### src/rtl/enc_pkg.sv
// Shared state encoding and default widths for the sequential priority encoder.
package enc_pkg;

    typedef enum logic [1:0] {
        IDLE = 2'd0,
        SCAN = 2'd1,
        DONE = 2'd2
    } enc_state_t;

    localparam int ENC_N_IN  = 8;
    localparam int ENC_OUT_W = 3;

endpackage

### src/rtl/encoder_8_3_seq_prio_find.sv
// Purpose: combinational search for the highest-priority set bit of a pending vector.
// Latency: zero cycles (pure combinational).
// Backpressure: none; the caller decides when the result is consumed.
module prio_find #(
    parameter int N_IN       = 8,
    parameter int OUT_W      = 3,
    parameter int HIGH_FIRST = 1
) (
    input  logic [N_IN-1:0]  i_pend,
    output logic [OUT_W-1:0] o_idx,
    output logic             o_any
);

    // Later loop iterations overwrite earlier ones, so the loop runs from
    // lowest to highest priority and the winner is the last hit.
    always_comb begin
        o_idx = '0;
        o_any = |i_pend;
        if (HIGH_FIRST != 0) begin
            for (int i = 0; i < N_IN; i++) begin
                if (i_pend[i]) o_idx = OUT_W'(i);
            end
        end else begin
            for (int i = N_IN - 1; i >= 0; i--) begin
                if (i_pend[i]) o_idx = OUT_W'(i);
            end
        end
    end

endmodule

### src/rtl/encoder_8_3_seq.sv
// Purpose: captures a request vector on E and emits the index of each set bit, priority order.
// Latency: load edge -> first valid index next cycle; one Done cycle after the last accept.
// Backpressure: Out/V held stable while Rdy=0. Optional Cnt popcount port under ENC_COUNT_EN.
module encoder_8_3_seq
    import enc_pkg::*;
#(
    parameter int N_IN       = ENC_N_IN,
    parameter int OUT_W      = ENC_OUT_W,
    parameter int HIGH_FIRST = 1
) (
    input  logic             clka,
    input  logic             rst,
    input  logic             E,
    input  logic [N_IN-1:0]  In,
    input  logic             Rdy,
    output logic [OUT_W-1:0] Out,
    output logic             V,
    output logic             Busy,
    output logic             Done
`ifdef ENC_COUNT_EN
    ,
    output logic [OUT_W:0]   Cnt
`endif
);

    enc_state_t       r_state;
    enc_state_t       w_state_nxt;
    logic [N_IN-1:0]  r_pend;
    logic [N_IN-1:0]  w_pend_nxt;
    logic [N_IN-1:0]  w_onehot;
    logic [N_IN-1:0]  w_pend_clr;
    logic [OUT_W-1:0] w_idx;
    logic             w_any;

    prio_find #(
        .N_IN       (N_IN),
        .OUT_W      (OUT_W),
        .HIGH_FIRST (HIGH_FIRST)
    ) u_prio_find (
        .i_pend (r_pend),
        .o_idx  (w_idx),
        .o_any  (w_any)
    );

    assign w_onehot   = N_IN'(1) << w_idx;
    assign w_pend_clr = r_pend & ~w_onehot;

    always_ff @(posedge clka) begin
        if (rst) begin
            r_state <= IDLE;
            r_pend  <= '0;
        end else begin
            r_state <= w_state_nxt;
            r_pend  <= w_pend_nxt;
        end
    end

    always_comb begin
        w_state_nxt = r_state;
        w_pend_nxt  = r_pend;
        case (r_state)
            IDLE: begin
                if (E) begin
                    if (|In) begin
                        w_pend_nxt  = In;
                        w_state_nxt = SCAN;
                    end else begin
                        // Empty vector still reports completion.
                        w_state_nxt = DONE;
                    end
                end
            end
            SCAN: begin
                if (Rdy) begin
                    w_pend_nxt = w_pend_clr;
                    if (w_pend_clr == '0) w_state_nxt = DONE;
                end
            end
            DONE:    w_state_nxt = IDLE;
            default: w_state_nxt = IDLE;
        endcase
    end

    assign V    = (r_state == SCAN) && w_any;
    assign Out  = V ? w_idx : '0;
    assign Busy = (r_state != IDLE);
    assign Done = (r_state == DONE);

`ifdef ENC_COUNT_EN
    logic [OUT_W:0] r_cnt;
    logic [OUT_W:0] w_popcnt;

    always_comb begin
        w_popcnt = '0;
        for (int i = 0; i < N_IN; i++) begin
            w_popcnt = w_popcnt + {{OUT_W{1'b0}}, In[i]};
        end
    end

    always_ff @(posedge clka) begin
        if (rst) begin
            r_cnt <= '0;
        end else if (r_state == IDLE && E) begin
            r_cnt <= w_popcnt;
        end
    end

    assign Cnt = r_cnt;
`endif

endmodule

### config.mk
export PLATFORM = asap7
export DESIGN_NAME = encoder_8_3_seq
export DESIGN_NICKNAME = d
export VERILOG_FILES = /design/src/rtl/enc_pkg.sv /design/src/rtl/encoder_8_3_seq_prio_find.sv /design/src/rtl/encoder_8_3_seq.sv
export SDC_FILE = /design/constraint.sdc
export NUM_CORES = 1
export LEC_CHECK = 0
export BUFFER_PORTS_ARGS = -buffer_cell BUFx3_ASAP7_75t_R
export CORE_ASPECT_RATIO = 0.6
export CORE_UTILIZATION = 30
export CORNER = WC
export DETAILED_ROUTE_END_ITERATION = 10
export MAX_ROUTING_LAYER = M5
export PLACE_DENSITY = 0.49
export SYNTH_ARGS = -nofsm -noshare
export SYNTH_HDL_FRONTEND = slang
export SYNTH_SLANG_ARGS = --single-unit
export TNS_END_PERCENT = 100
### constraint.sdc
# times in ps, capacitances in fF
create_clock -name clka -period 1164 [get_ports clka]
set_input_delay 291 -clock clka [delete_from_list [all_inputs] [get_ports clka]]
set_output_delay 291 -clock clka [all_outputs]
set_load 1 [all_outputs]
Word-level counts from Yosys, hierarchy flattened
Cells that the tools add are included.
{ "classes": {"n_eq_ne": 6, "shift": 1, "muxes": 17, "n_bitwise": 2, "reduce_logical": 9} }
{ "op_table": {"columns": ["op", "n"], "rows": [
  ["two-way mux 8 bit", 3],
  ["one-hot mux 8 bit (2 select lines)", 1],
  ["OR reduction 8 bit", 2],
  ["two-way mux 3 bit", 5],
  ["two-way mux 2 bit", 6],
  ["bitwise AND 8 bit", 1],
  ["logical NOT 8 bit", 1],
  ["inequality test 2 bit (second input constant)", 4],
  ["NOT 8 bit", 1],
  ["<< shifter 1 x 3 -> 8 bit (first input constant)", 1],
  ["one-hot mux 2 bit (2 select lines)", 1],
  ["AND reduction 4 bit", 1],
  ["nonzero test 2 bit", 2],
  ["AND reduction 3 bit", 1],
  ["== test 2 x 1 -> 1 bit (second input constant)", 1],
  ["== test 2 bit (second input constant)", 1],
  ["logical NOT 2 bit", 1],
  ["logical AND 1 bit", 1],
  ["two-way mux 1 bit", 1]
]} }
{ "word_totals": {"reg_bits": 10, "in_bits": 12, "out_inout_bits": 6, "wordCells": 37} }

Longest topological paths before layout
Gate-level depths: netlist of run 1.
{ "logic_depth": {"word_depth": 14, "ltp_mapped": 7} }

Hierarchy
A second synthesis of run 1 with hierarchy kept.
{ "unflattened": {"cells_unflattened": 116, "hier_area_um2": 12.203} }
{ "modules_own_cells": {"columns": ["module", "instances", "cells_each", "area_each_um2"], "rows": [
  ["encoder_8_3_seq", 1, 106, 11.270],
  ["prio_find", 1, 10, 0.933]
]} }

Least setup slack after synthesis of run 1
No wires, ideal clock.
{ "synth_timing": {"kind": "input-to-reg", "start": "input port In[7]", "end": "register r_pend[3]", "setup_time_ps": 27.3, "t_arrival_ps": 562.2, "setup_slack_ps": 574.5, "path_stages": 6, "n_path_buf": 1, "cell_sequence": "OR4x1 OR3x2 NAND3x2 OR2x2 AO32x1 BUFx3"} }
{ "synth_via": {"elab_chain_cells": 3} }
{ "synth_rtl": {"columns": ["element", "line_no", "rtl"], "rows": [
  ["start: declaration", "encoder_8_3_seq.sv:14", "input logic [N_IN-1:0] In,"],
  ["OR reduction 8 bit", "encoder_8_3_seq.sv:64", "if (|In) begin"],
  ["inequality test 2 bit (no line)", null, null],
  ["AND reduction 4 bit (no line)", null, null],
  ["end signal: assignment", "encoder_8_3_seq.sv:54", "r_pend <= w_pend_nxt;"],
  ["end: declaration", "encoder_8_3_seq.sv:28", "logic [N_IN-1:0] r_pend;"]
]} }
No other way between the ends.
A chain may end at the register's enable or synchronous reset.

Worst setup path after layout of run 1
{ "layout_timing": {"start": "register r_pend[4]", "end": "output port Out[0]"} }
{ "layout_via": {"elab_chain_cells": 5} }
{ "layout_rtl": {"columns": ["element", "line_no", "rtl"], "rows": [
  ["two-way mux 3 bit (4 in a row)", "encoder_8_3_seq_prio_find.sv:21", "if (i_pend[i]) o_idx = OUT_W'(i);"],
  ["two-way mux 3 bit (*)", "encoder_8_3_seq.sv:85", "assign Out = V ? w_idx : '0;"],
  ["end: declaration", "encoder_8_3_seq.sv:16", "output logic [OUT_W-1:0] Out,"]
]} }
Mark *: on every way between the ends. The rest lies on a longest branch, timed or not.

==> impl_metrics.env, run 1 <==
export IMPL_cp_slowest_cell="DFFHQNx1"
export IMPL_ys_warn_count=1
export IMPL_clockBufferDepth=2
export IMPL_layout_drive_gt1_share_pct=43.4
export IMPL_routed_via_density=6.42
export IMPL_antennaDiodeCount=0
export IMPL_endpoint_kind="primary output"
export IMPL_core_area_um2=36.2
export IMPL_root_buffer="BUFx2"
export IMPL_cp_arrival_ps=392
export IMPL_worstPathMaxFanout=8
export IMPL_synth_nets=106
export IMPL_outcome="completed"
export IMPL_slew_viol_final=0
export IMPL_syn_area_um2=11.4
export IMPL_ys_ff_latch=10
export IMPL_final_common_cell="BUFx3"
export IMPL_max_stage_delay_ps=114
export IMPL_hold_viol=0
export IMPL_clk_latency_ps=57
export IMPL_gp_congestion=0.573
export IMPL_routedWlPerCell_um=1.69
export IMPL_grt_max_degree=11
export IMPL_numPortBuffers=17
export IMPL_slew_headroom_pct=53.1
export IMPL_vias=899
export IMPL_min_from="r_pend[0]"
export IMPL_drc=0
export IMPL_finalCriticalPeriod_ps=683
export IMPL_finClkSkew_ps=3.83
export IMPL_drt_m2_wl_um=102
export IMPL_numClockSinks=10
export IMPL_fp_dieW_um=9.95
export IMPL_cts_resized=0
export IMPL_hold_depth=1
export IMPL_path_buf_inv=1
export IMPL_leakage_nw=152
export IMPL_grt_remaining_overflow=0
export IMPL_fin_total_pwr_mw=0.0410
export IMPL_syn_to_final_growth_pct=16.5
export IMPL_htree_levels=1
export IMPL_fin_nets=120
export IMPL_layout_common_cells="BUFx3 (17), DFFHQNx1 (10), INVx1 (8), AO21x1 (8)"
export IMPL_grt_pass1_wl_um=376
export IMPL_critPathKind="flip-flop to primary output"
export IMPL_crit_reg2reg_launch="r_state[1]"
export IMPL_synthDistinctLibCells=30
export IMPL_critPathMostFrequentCell="AND4x1"
export IMPL_wl_um=236
export IMPL_powerDensity_mw_per_mm2=3090
export IMPL_cp_start_kind="flip-flop"
export IMPL_worstPathRequired_ps=873
export IMPL_setup_viol=0
export IMPL_worstPathCellList="AND4x1, AND4x1, NOR2x1, AND2x2, BUFx3"
export IMPL_final_area_um2=13.3
export IMPL_top_layer="M5"
export IMPL_holdPathEnd="r_pend[0]"
export IMPL_grt_setup_unrepaired="no"
export IMPL_dr_first_iter_drc_count=13
export IMPL_grt_usage_pct=6.05
export IMPL_postSynthCellCount=94
export IMPL_dr_pass1_iters=3
export IMPL_drtAntennaViolNets=0
export IMPL_grt_pass1_vias=806
export IMPL_place_area_um2=13.0
export IMPL_preCtsSetupSlack_ps=547
export IMPL_num_io_pins=18
export IMPL_yosys_most_used_dff="DFFHQNx1"
export IMPL_timing_final_ws_setup_ps=481
export IMPL_yosysSeqAreaShare_pct=25.6
export IMPL_drv_cap=0
export IMPL_fmax_mhz=1460
export IMPL_cts_tree="built"
export IMPL_finalSetupTns_ps=0
export IMPL_r2r_end="r_pend[5]"
export IMPL_holdCritPathClass="flip-flop to flip-flop"
export IMPL_peakVddDrop_mv=0.572
export IMPL_cts_clk_slew_worst_paths_ps=29
export IMPL_wl_m3_um=94
export IMPL_period_share_pct=58.7
export IMPL_dp_hpwl_um=193
export IMPL_synth_avg_cell_area_um2=0.121
export IMPL_reg2regPathDepth=5
export IMPL_die_h_um=6.77
export IMPL_crit_family="simple AND/OR/NAND/NOR gates"
export IMPL_cts_hold_buf=0
export IMPL_routed_wl_m4_um=21
export IMPL_initial_utilization_pct=31.4
export IMPL_worst_pin_slew_ps=150
export IMPL_cts_setup_buffers=0
export IMPL_rows=17
export IMPL_ys_async_sr_fraction_pct=0
export IMPL_dieArea_um2=67.3
export IMPL_r2r_slack_ps=770
export IMPL_cts_buffers=3
-- how the worst max path moves through the flow --
stage	startpoint	end	slack, ps	cells past startpoint
CTS	r_pend[4]	Out[0]	478	5
detailed placement	r_pend[4]	Out[0]	547	5
global route	r_pend[4]	Out[0]	462	5
finish	r_pend[4]	Out[0]	481	5
floorplan	In[7]	r_pend[3]	575	6
global placement	r_pend[4]	Out[0]	547	5
-- synthesized netlist by cell type (2+ instances only) --
master	instances	share of area, %
AOI211x1	3	4.6
AO32x1	3	3.1
NOR2x1	6	4.6
INVx1	8	3.1
OA21x2	3	2.7
BUFx3	4	3.1
BUFx2	2	1.3
OAI21x1	3	3.1
DFFHQNx1	10	26
AND2x2	7	5.4
OR4x1	2	1.8
NAND2x1	5	3.8
OA211x2	7	7.2
AND3x1	4	3.1
AO21x1	8	6.2
AND4x1	3	2.7
OR3x1	3	2.3
-- flip-flops by register name, indices dropped and copies added (netlist names) --
name and flops:
r_state 2, r_pend 8
-- cell families (layout without fill, tap and decap cells) --
family	Yosys count	count (layout)	share of synthesized area [%]
adders and majority gates	1	1	1.15
DFF	10	10	25.6
AOI/OAI and AO/OA	29	29	29.9
and+or+nand+nor	37	37	32.4
buffers and inverters	17	29	10.9
-- routing by layer --
metal	up-vias	global-route usage, %
M1	358	-
M2	475	10.9
M3	51	7.55
M4	15	1.03
M5	0	3.44
M6	0	-
M7	-	-
-- cell type report --
class / instances / area, um2
fill: 199 / 22.9
multi-input combinational: 67 / 7.22
sequential: 10 / 2.92
timing repair buffer: 17 / 1.49
tap: 34 / 0.991
inverter: 9 / 0.423
clock buffer: 3 / 0.219
-- metrics by stage --
step | instances | hold WS, ps | utilization, %
after floorplan | 94 | 86.6 | -
after global placement | 137 | 96.2 | 36.0
after detailed placement | 137 | 92.9 | 36.0
after CTS | 140 | 93.0 | 36.6
after global routing | 140 | 98.1 | 36.6
final | 140 | 94.3 | 36.6
-- worst reg2reg max path, stage delays in order, from the launching register on --
cell and delay (ps):
DFFHQNx1 135, INVx1 49, AO211x2 58, AND3x2 60, AND2x4 38, AO32x1 36
-- where the power goes --
group          internal, mW  total, mW  switching, mW
clock               0.00206    0.00461        0.00254
sequential           0.0111     0.0144        0.00329
combinational        0.0122     0.0219        0.00966
(Power assumes the default switching activity.)
==> run 2: changes to the inputs <==
- PLACE_DENSITY: 0.49 -> 0.51
- clock period: 1164 -> 610 ps (I/O delays scaled with it)
==> run 2 against run 1 <==
Highest routed layer unchanged. First-iteration DRC count is 38% higher. Non-clock buffer count stayed put. Total power is 90% higher. Sequential power grew 90%.
==> impl_metrics.env, run 2 (synthesis results as in run 1) <==
export IMPL_timing_hold_ws_ps=92.8
export IMPL_cp_slowest_cell="DFFHQNx1"
export IMPL_gp_congestion=0.603
export IMPL_routed_wl_m4_um=21
export IMPL_core_area_um2=36.2
export IMPL_worstPathMaxFanout=8
export IMPL_vias=886
export IMPL_preCtsSetupSlack_ps=137
export IMPL_fp_dieW_um=9.95
export IMPL_numPortBuffers=17
export IMPL_drv_cap=0
export IMPL_dr_pass1_iters=4
export IMPL_grt_usage_pct=5.89
export IMPL_slew_headroom_pct=52.8
export IMPL_grt_setup_unrepaired="no"
export IMPL_finalSetupTns_ps=0
export IMPL_timing_final_ws_setup_ps=71.2
export IMPL_reg2regPathDepth=5
export IMPL_setup_viol=0
export IMPL_max_stage_delay_ps=113
export IMPL_fmax_mhz=1860
export IMPL_antennaDiodeCount=0
export IMPL_period_share_pct=88.3
export IMPL_wl_m3_um=90
export IMPL_dp_hpwl_um=191
export IMPL_syn_to_final_growth_pct=16.5
export IMPL_crit_end="Out[0]"
export IMPL_cp_start_kind="flip-flop"
export IMPL_r2r_slack_ps=215
export IMPL_cts_hold_buf=0
export IMPL_dr_first_iter_drc_count=18
export IMPL_r2r_end="r_pend[6]"
export IMPL_endpoint_kind="primary output"
export IMPL_layout_drive_gt1_share_pct=43.4
export IMPL_dieArea_um2=67.3
export IMPL_cts_resized=0
export IMPL_fin_nets=120
export IMPL_finalCriticalPeriod_ps=539
export IMPL_holdCritPathClass="flip-flop to flip-flop"
export IMPL_grt_pass1_vias=836
export IMPL_drt_m2_wl_um=106
export IMPL_critPathKind="flip-flop to primary output"
export IMPL_final_common_cell="BUFx3"
export IMPL_drc=0
export IMPL_worstPathRequired_ps=458
export IMPL_worst_pin_slew_ps=151
export IMPL_cts_setup_buffers=0
export IMPL_biggestRegsByFlops="r_pend x8, r_state x2"
export IMPL_root_buffer="BUFx2"
export IMPL_critPathMostFrequentCell="AND4x1"
export IMPL_finClkSkew_ps=3.83
export IMPL_top_register="r_pend"
export IMPL_cts_buffers=3
export IMPL_rows=17
export IMPL_htree_levels=1
export IMPL_clockBufferDepth=2
export IMPL_numClockSinks=10
export IMPL_routedWlPerCell_um=1.66
export IMPL_cts_tree="built"
export IMPL_drtAntennaViolNets=0
export IMPL_initial_utilization_pct=31.4
export IMPL_cts_clk_slew_worst_paths_ps=29
export IMPL_clk_latency_ps=57
export IMPL_largest_reg_flops=8
export IMPL_routed_via_density=6.33
export IMPL_leakage_nw=152
export IMPL_die_h_um=6.77
export IMPL_layout_common_cells="BUFx3 (17), DFFHQNx1 (10), INVx1 (8), AO21x1 (8)"
export IMPL_cp_arrival_ps=386
export IMPL_crit_reg2reg_launch="r_state[1]"
export IMPL_worstPathCellList="AND4x1, AND4x1, NOR2x1, AND2x2, BUFx3"
export IMPL_grt_remaining_overflow=0
export IMPL_peakVddDrop_mv=0.967
export IMPL_critPathLaunch="r_pend[4]"
export IMPL_grt_max_degree=11
export IMPL_slew_viol_final=0
export IMPL_outcome="completed"
export IMPL_wl_um=232
export IMPL_hold_viol=0
export IMPL_powerDensity_mw_per_mm2=5870
export IMPL_grt_pass1_wl_um=375
export IMPL_num_io_pins=18
[run 2: cell type report]
type,instances,area (um2)
clock buffer,3,0.219
sequential,10,2.92
timing repair buffer,17,1.49
fill,172,22.9
inverter,9,0.423
tap,34,0.991
multi-input combinational,67,7.22
[run 2: routing by layer]
layer  track usage, %  up-vias  part of all wire (%)
M7                  -        -                     0
M1                  -      358                     -
M4               1.27       14                   9.1
M3               7.45       63                    39
M5               2.48        0                   6.0
M6                  -        0                     0
M2               11.0      451                    46
[run 2: worst max-delay path, delay by kind of cell (launching register included)]
family	cells	cell delay [ps]
buf+inv	1	26
flops	1	113
simple gates	4	190
[run 2: per-stage QoR]
| stage | std cells | total power [mW] | cell area [um2] | util (%) |
|---|---|---|---|---|
| floorplan | 94 | 0.0639 | 11.4 | - |
| global placement | 137 | 0.0701 | 13.0 | 36.0 |
| detailed placement | 137 | 0.0696 | 13.0 | 36.0 |
| CTS | 140 | 0.0779 | 13.3 | 36.6 |
| global route | 140 | 0.0810 | 13.3 | 36.6 |
| finish | 140 | 0.0778 | 13.3 | 36.6 |
[run 2: report_power, final]
part	total [mW]	switching [mW]	internal, mW
sequential	0.0274	0.00616	0.0212
combinational	0.0417	0.0184	0.0232
clock	0.00873	0.00480	0.00393
total	0.0778	0.0294	0.0483
[run 2: how the worst min path moves through the flow]
stage | start | endpoint | slack (ps) | cells past startpoint
6_report | r_pend[0] | r_pend[0] | 93 | 1
5_1_grt | r_pend[0] | r_pend[0] | 96 | 1
4_1_cts | r_pend[0] | r_pend[0] | 92 | 1
3_5_place_dp | r_pend[0] | r_pend[0] | 91 | 1
3_3_place_gp | r_pend[0] | r_pend[0] | 97 | 1
2_1_floorplan | r_pend[0] | r_pend[0] | 87 | 1
==> run 3: changes to the inputs <==
- RECOVER_POWER: default -> 100
==> run 3 against run 2 <==
First-iteration DRC count decreased by 5.6%. Largest power group unchanged. Flip-flop and latch count did not move. Global-route usage did not move. Clock power is 0.9% higher. Sequential power about the same. Die area is the same. Non-clock buffer count is the same. Routed wire length grew 0.43%. Final area shrank 2.1%. Sequential share of layout area increased by 0.47 points. Critical path depth down 1. Critical path type unchanged.
==> impl_metrics.env, run 3 (synthesis results as in run 1) <==
export IMPL_grt_max_degree=11
export IMPL_clk_latency_ps=57
export IMPL_cp_start_kind="flip-flop"
export IMPL_slew_viol_final=0
export IMPL_drc=0
export IMPL_initial_utilization_pct=31.4
export IMPL_grt_remaining_overflow=0
export IMPL_routedWlPerCell_um=1.66
export IMPL_powerDensity_mw_per_mm2=5880
export IMPL_outcome="completed"
export IMPL_drv_cap=0
export IMPL_dp_hpwl_um=191
export IMPL_grt_setup_unrepaired="no"
export IMPL_fin_cells=140
export IMPL_fp_dieW_um=9.95
export IMPL_top_register="r_pend"
export IMPL_dr_pass1_iters=4
export IMPL_drt_m2_wl_um=108
export IMPL_htree_levels=1
export IMPL_final_common_cell="BUFx3"
export IMPL_cts_clk_slew_worst_paths_ps=29
export IMPL_m4_usage_pct=1.27
export IMPL_leakage_nw=147
export IMPL_routed_via_density=6.39
export IMPL_grt_busiest_layer="M2"
export IMPL_finalCriticalPeriod_ps=556
export IMPL_wl_m3_um=90
export IMPL_drtAntennaViolNets=0
export IMPL_dp_cells=137
export IMPL_grt_pass1_vias=836
export IMPL_use_m3_pct=7.45
export IMPL_grt_usage_pct=5.89
export IMPL_layout_drive_gt1_share_pct=40.6
export IMPL_cp_arrival_ps=403
export IMPL_worstPathMaxFanout=10
export IMPL_seqPwrFrac_pct=35.6
export IMPL_finClkSkew_ps=3.48
export IMPL_slew_headroom_pct=52.8
export IMPL_numClockSinks=10
export IMPL_dieArea_um2=67.3
export IMPL_cellInternalPower_mw=0.0473
export IMPL_worstPathCellList="NAND2x1, NOR2x1, AND2x2, BUFx2"
export IMPL_dr_first_iter_drc_count=17
export IMPL_largest_reg_flops=8
export IMPL_wl_um=233
export IMPL_cts_setup_buffers=0
export IMPL_max_stage_delay_ps=124
export IMPL_grt_m2_usage_pct=11.0
export IMPL_core_area_um2=36.2
export IMPL_fmax_mhz=1800
export IMPL_hold_viol=0
export IMPL_cts_tree="built"
export IMPL_cts_buffers=3
export IMPL_netSwitchingPower_mw=0.0289
export IMPL_clockBufferDepth=2
export IMPL_syn_to_final_growth_pct=14.1
export IMPL_root_buffer="BUFx2"
export IMPL_peakVddDrop_mv=0.934
export IMPL_pwr_share_clk_pct=11.5
export IMPL_swShare_pct=37.8
export IMPL_finalSetupTns_ps=0
export IMPL_pwr_share_comb_pct=52.9
export IMPL_antennaDiodeCount=0
export IMPL_grt_pass1_wl_um=375
export IMPL_layout_common_cells="BUFx3 (12), DFFHQNx1 (10), INVx1 (8), AO21x1 (8), BUFx2 (8)"
export IMPL_cts_resized=0
export IMPL_routed_wl_m4_um=20
export IMPL_cp_slowest_cell="DFFHQNx1"
export IMPL_endpoint_kind="primary output"
export IMPL_fin_nets=120
export IMPL_period_share_pct=91.1
export IMPL_num_io_pins=18
export IMPL_worstPathRequired_ps=458
export IMPL_rows=17
export IMPL_biggestRegsByFlops="r_pend x8, r_state x2"
export IMPL_fill_cells=175
export IMPL_die_h_um=6.77
export IMPL_vias=894
export IMPL_setup_viol=0
export IMPL_gp_congestion=0.603
export IMPL_critPathKind="flip-flop to primary output"
export IMPL_finish_utilization_pct=35.9
export IMPL_fin_total_pwr_mw=0.0763
export IMPL_worst_pin_slew_ps=151
export IMPL_numPortBuffers=17
export IMPL_cts_hold_buf=0
export IMPL_holdCritPathClass="flip-flop to flip-flop"
run 3: cell types whose count changed in the layout (fill, tap and decap cells not counted):
cell	before	now
BUFx3	17	12
NAND3x2	1	0
BUFx2	3	8
AND3x1	4	5
NAND3x1	0	1
NAND2x2	1	0
NAND2x1	5	6
AND3x2	1	0
run 3: per-layer routing:
| metal | up-vias | share of wire [%] |
|---|---|---|
| M2 | 457 | 46 |
| M3 | 64 | 39 |
| M4 | 14 | 8.6 |
| M6 | 0 | 0 |
| M5 | 0 | 5.6 |
| M7 | - | 0 |
| M1 | 359 | - |
run 3: path summary, 6_finish.rpt:
| path | startpoint | to | slack (ps) | cells after the start |
|---|---|---|---|---|
| hold / removal | r_pend[0] | r_pend[0] | 93 | 1 |
| setup reg to reg | r_state[1] | r_pend[3] | 227 | 5 |
| hold reg to reg | r_pend[0] | r_pend[0] | 93 | 1 |
| setup / recovery | r_state[1] | Out[0] | 54 | 4 |
run 3: worst max-delay path, delay by kind of cell, from the launching register on:
kind | cells | cell delay, ps
buffers and inverters | 1 | 29
flip-flops | 1 | 124
AND/OR/NAND/NOR | 3 | 190
run 3: power groups by stage:
stage	Combinational, mW	Sequential, mW	Clock [mW]
3_3_place_gp	0.0420	0.0281	0
2_1_floorplan	0.0383	0.0256	0
4_1_cts	0.0418	0.0273	0.00876
5_1_grt	0.0425	0.0275	0.00924
6_report	0.0403	0.0271	0.00881
3_5_place_dp	0.0417	0.0279	0
run 3: layout make-up:
cell class,count,area (um2),share of cell area (%)
clock buffer,3,0.219,1.69
inverter,9,0.423,3.26
multi-input combinational,67,7.01,54.0
sequential,10,2.92,22.5
tap,34,0.991,7.64
timing repair buffer,17,1.41,10.9
run 3: per-stage QoR:
stage	worst slack (ps)	hold slack, ps	instance area [um2]
final	54.3	92.8	13.0
after global routing	32.6	95.6	13.0
after CTS	70.4	92.1	13.3
after detailed placement	137	91.2	13.0
after global placement	133	96.6	13.0
after floorplan	159	86.6	11.4
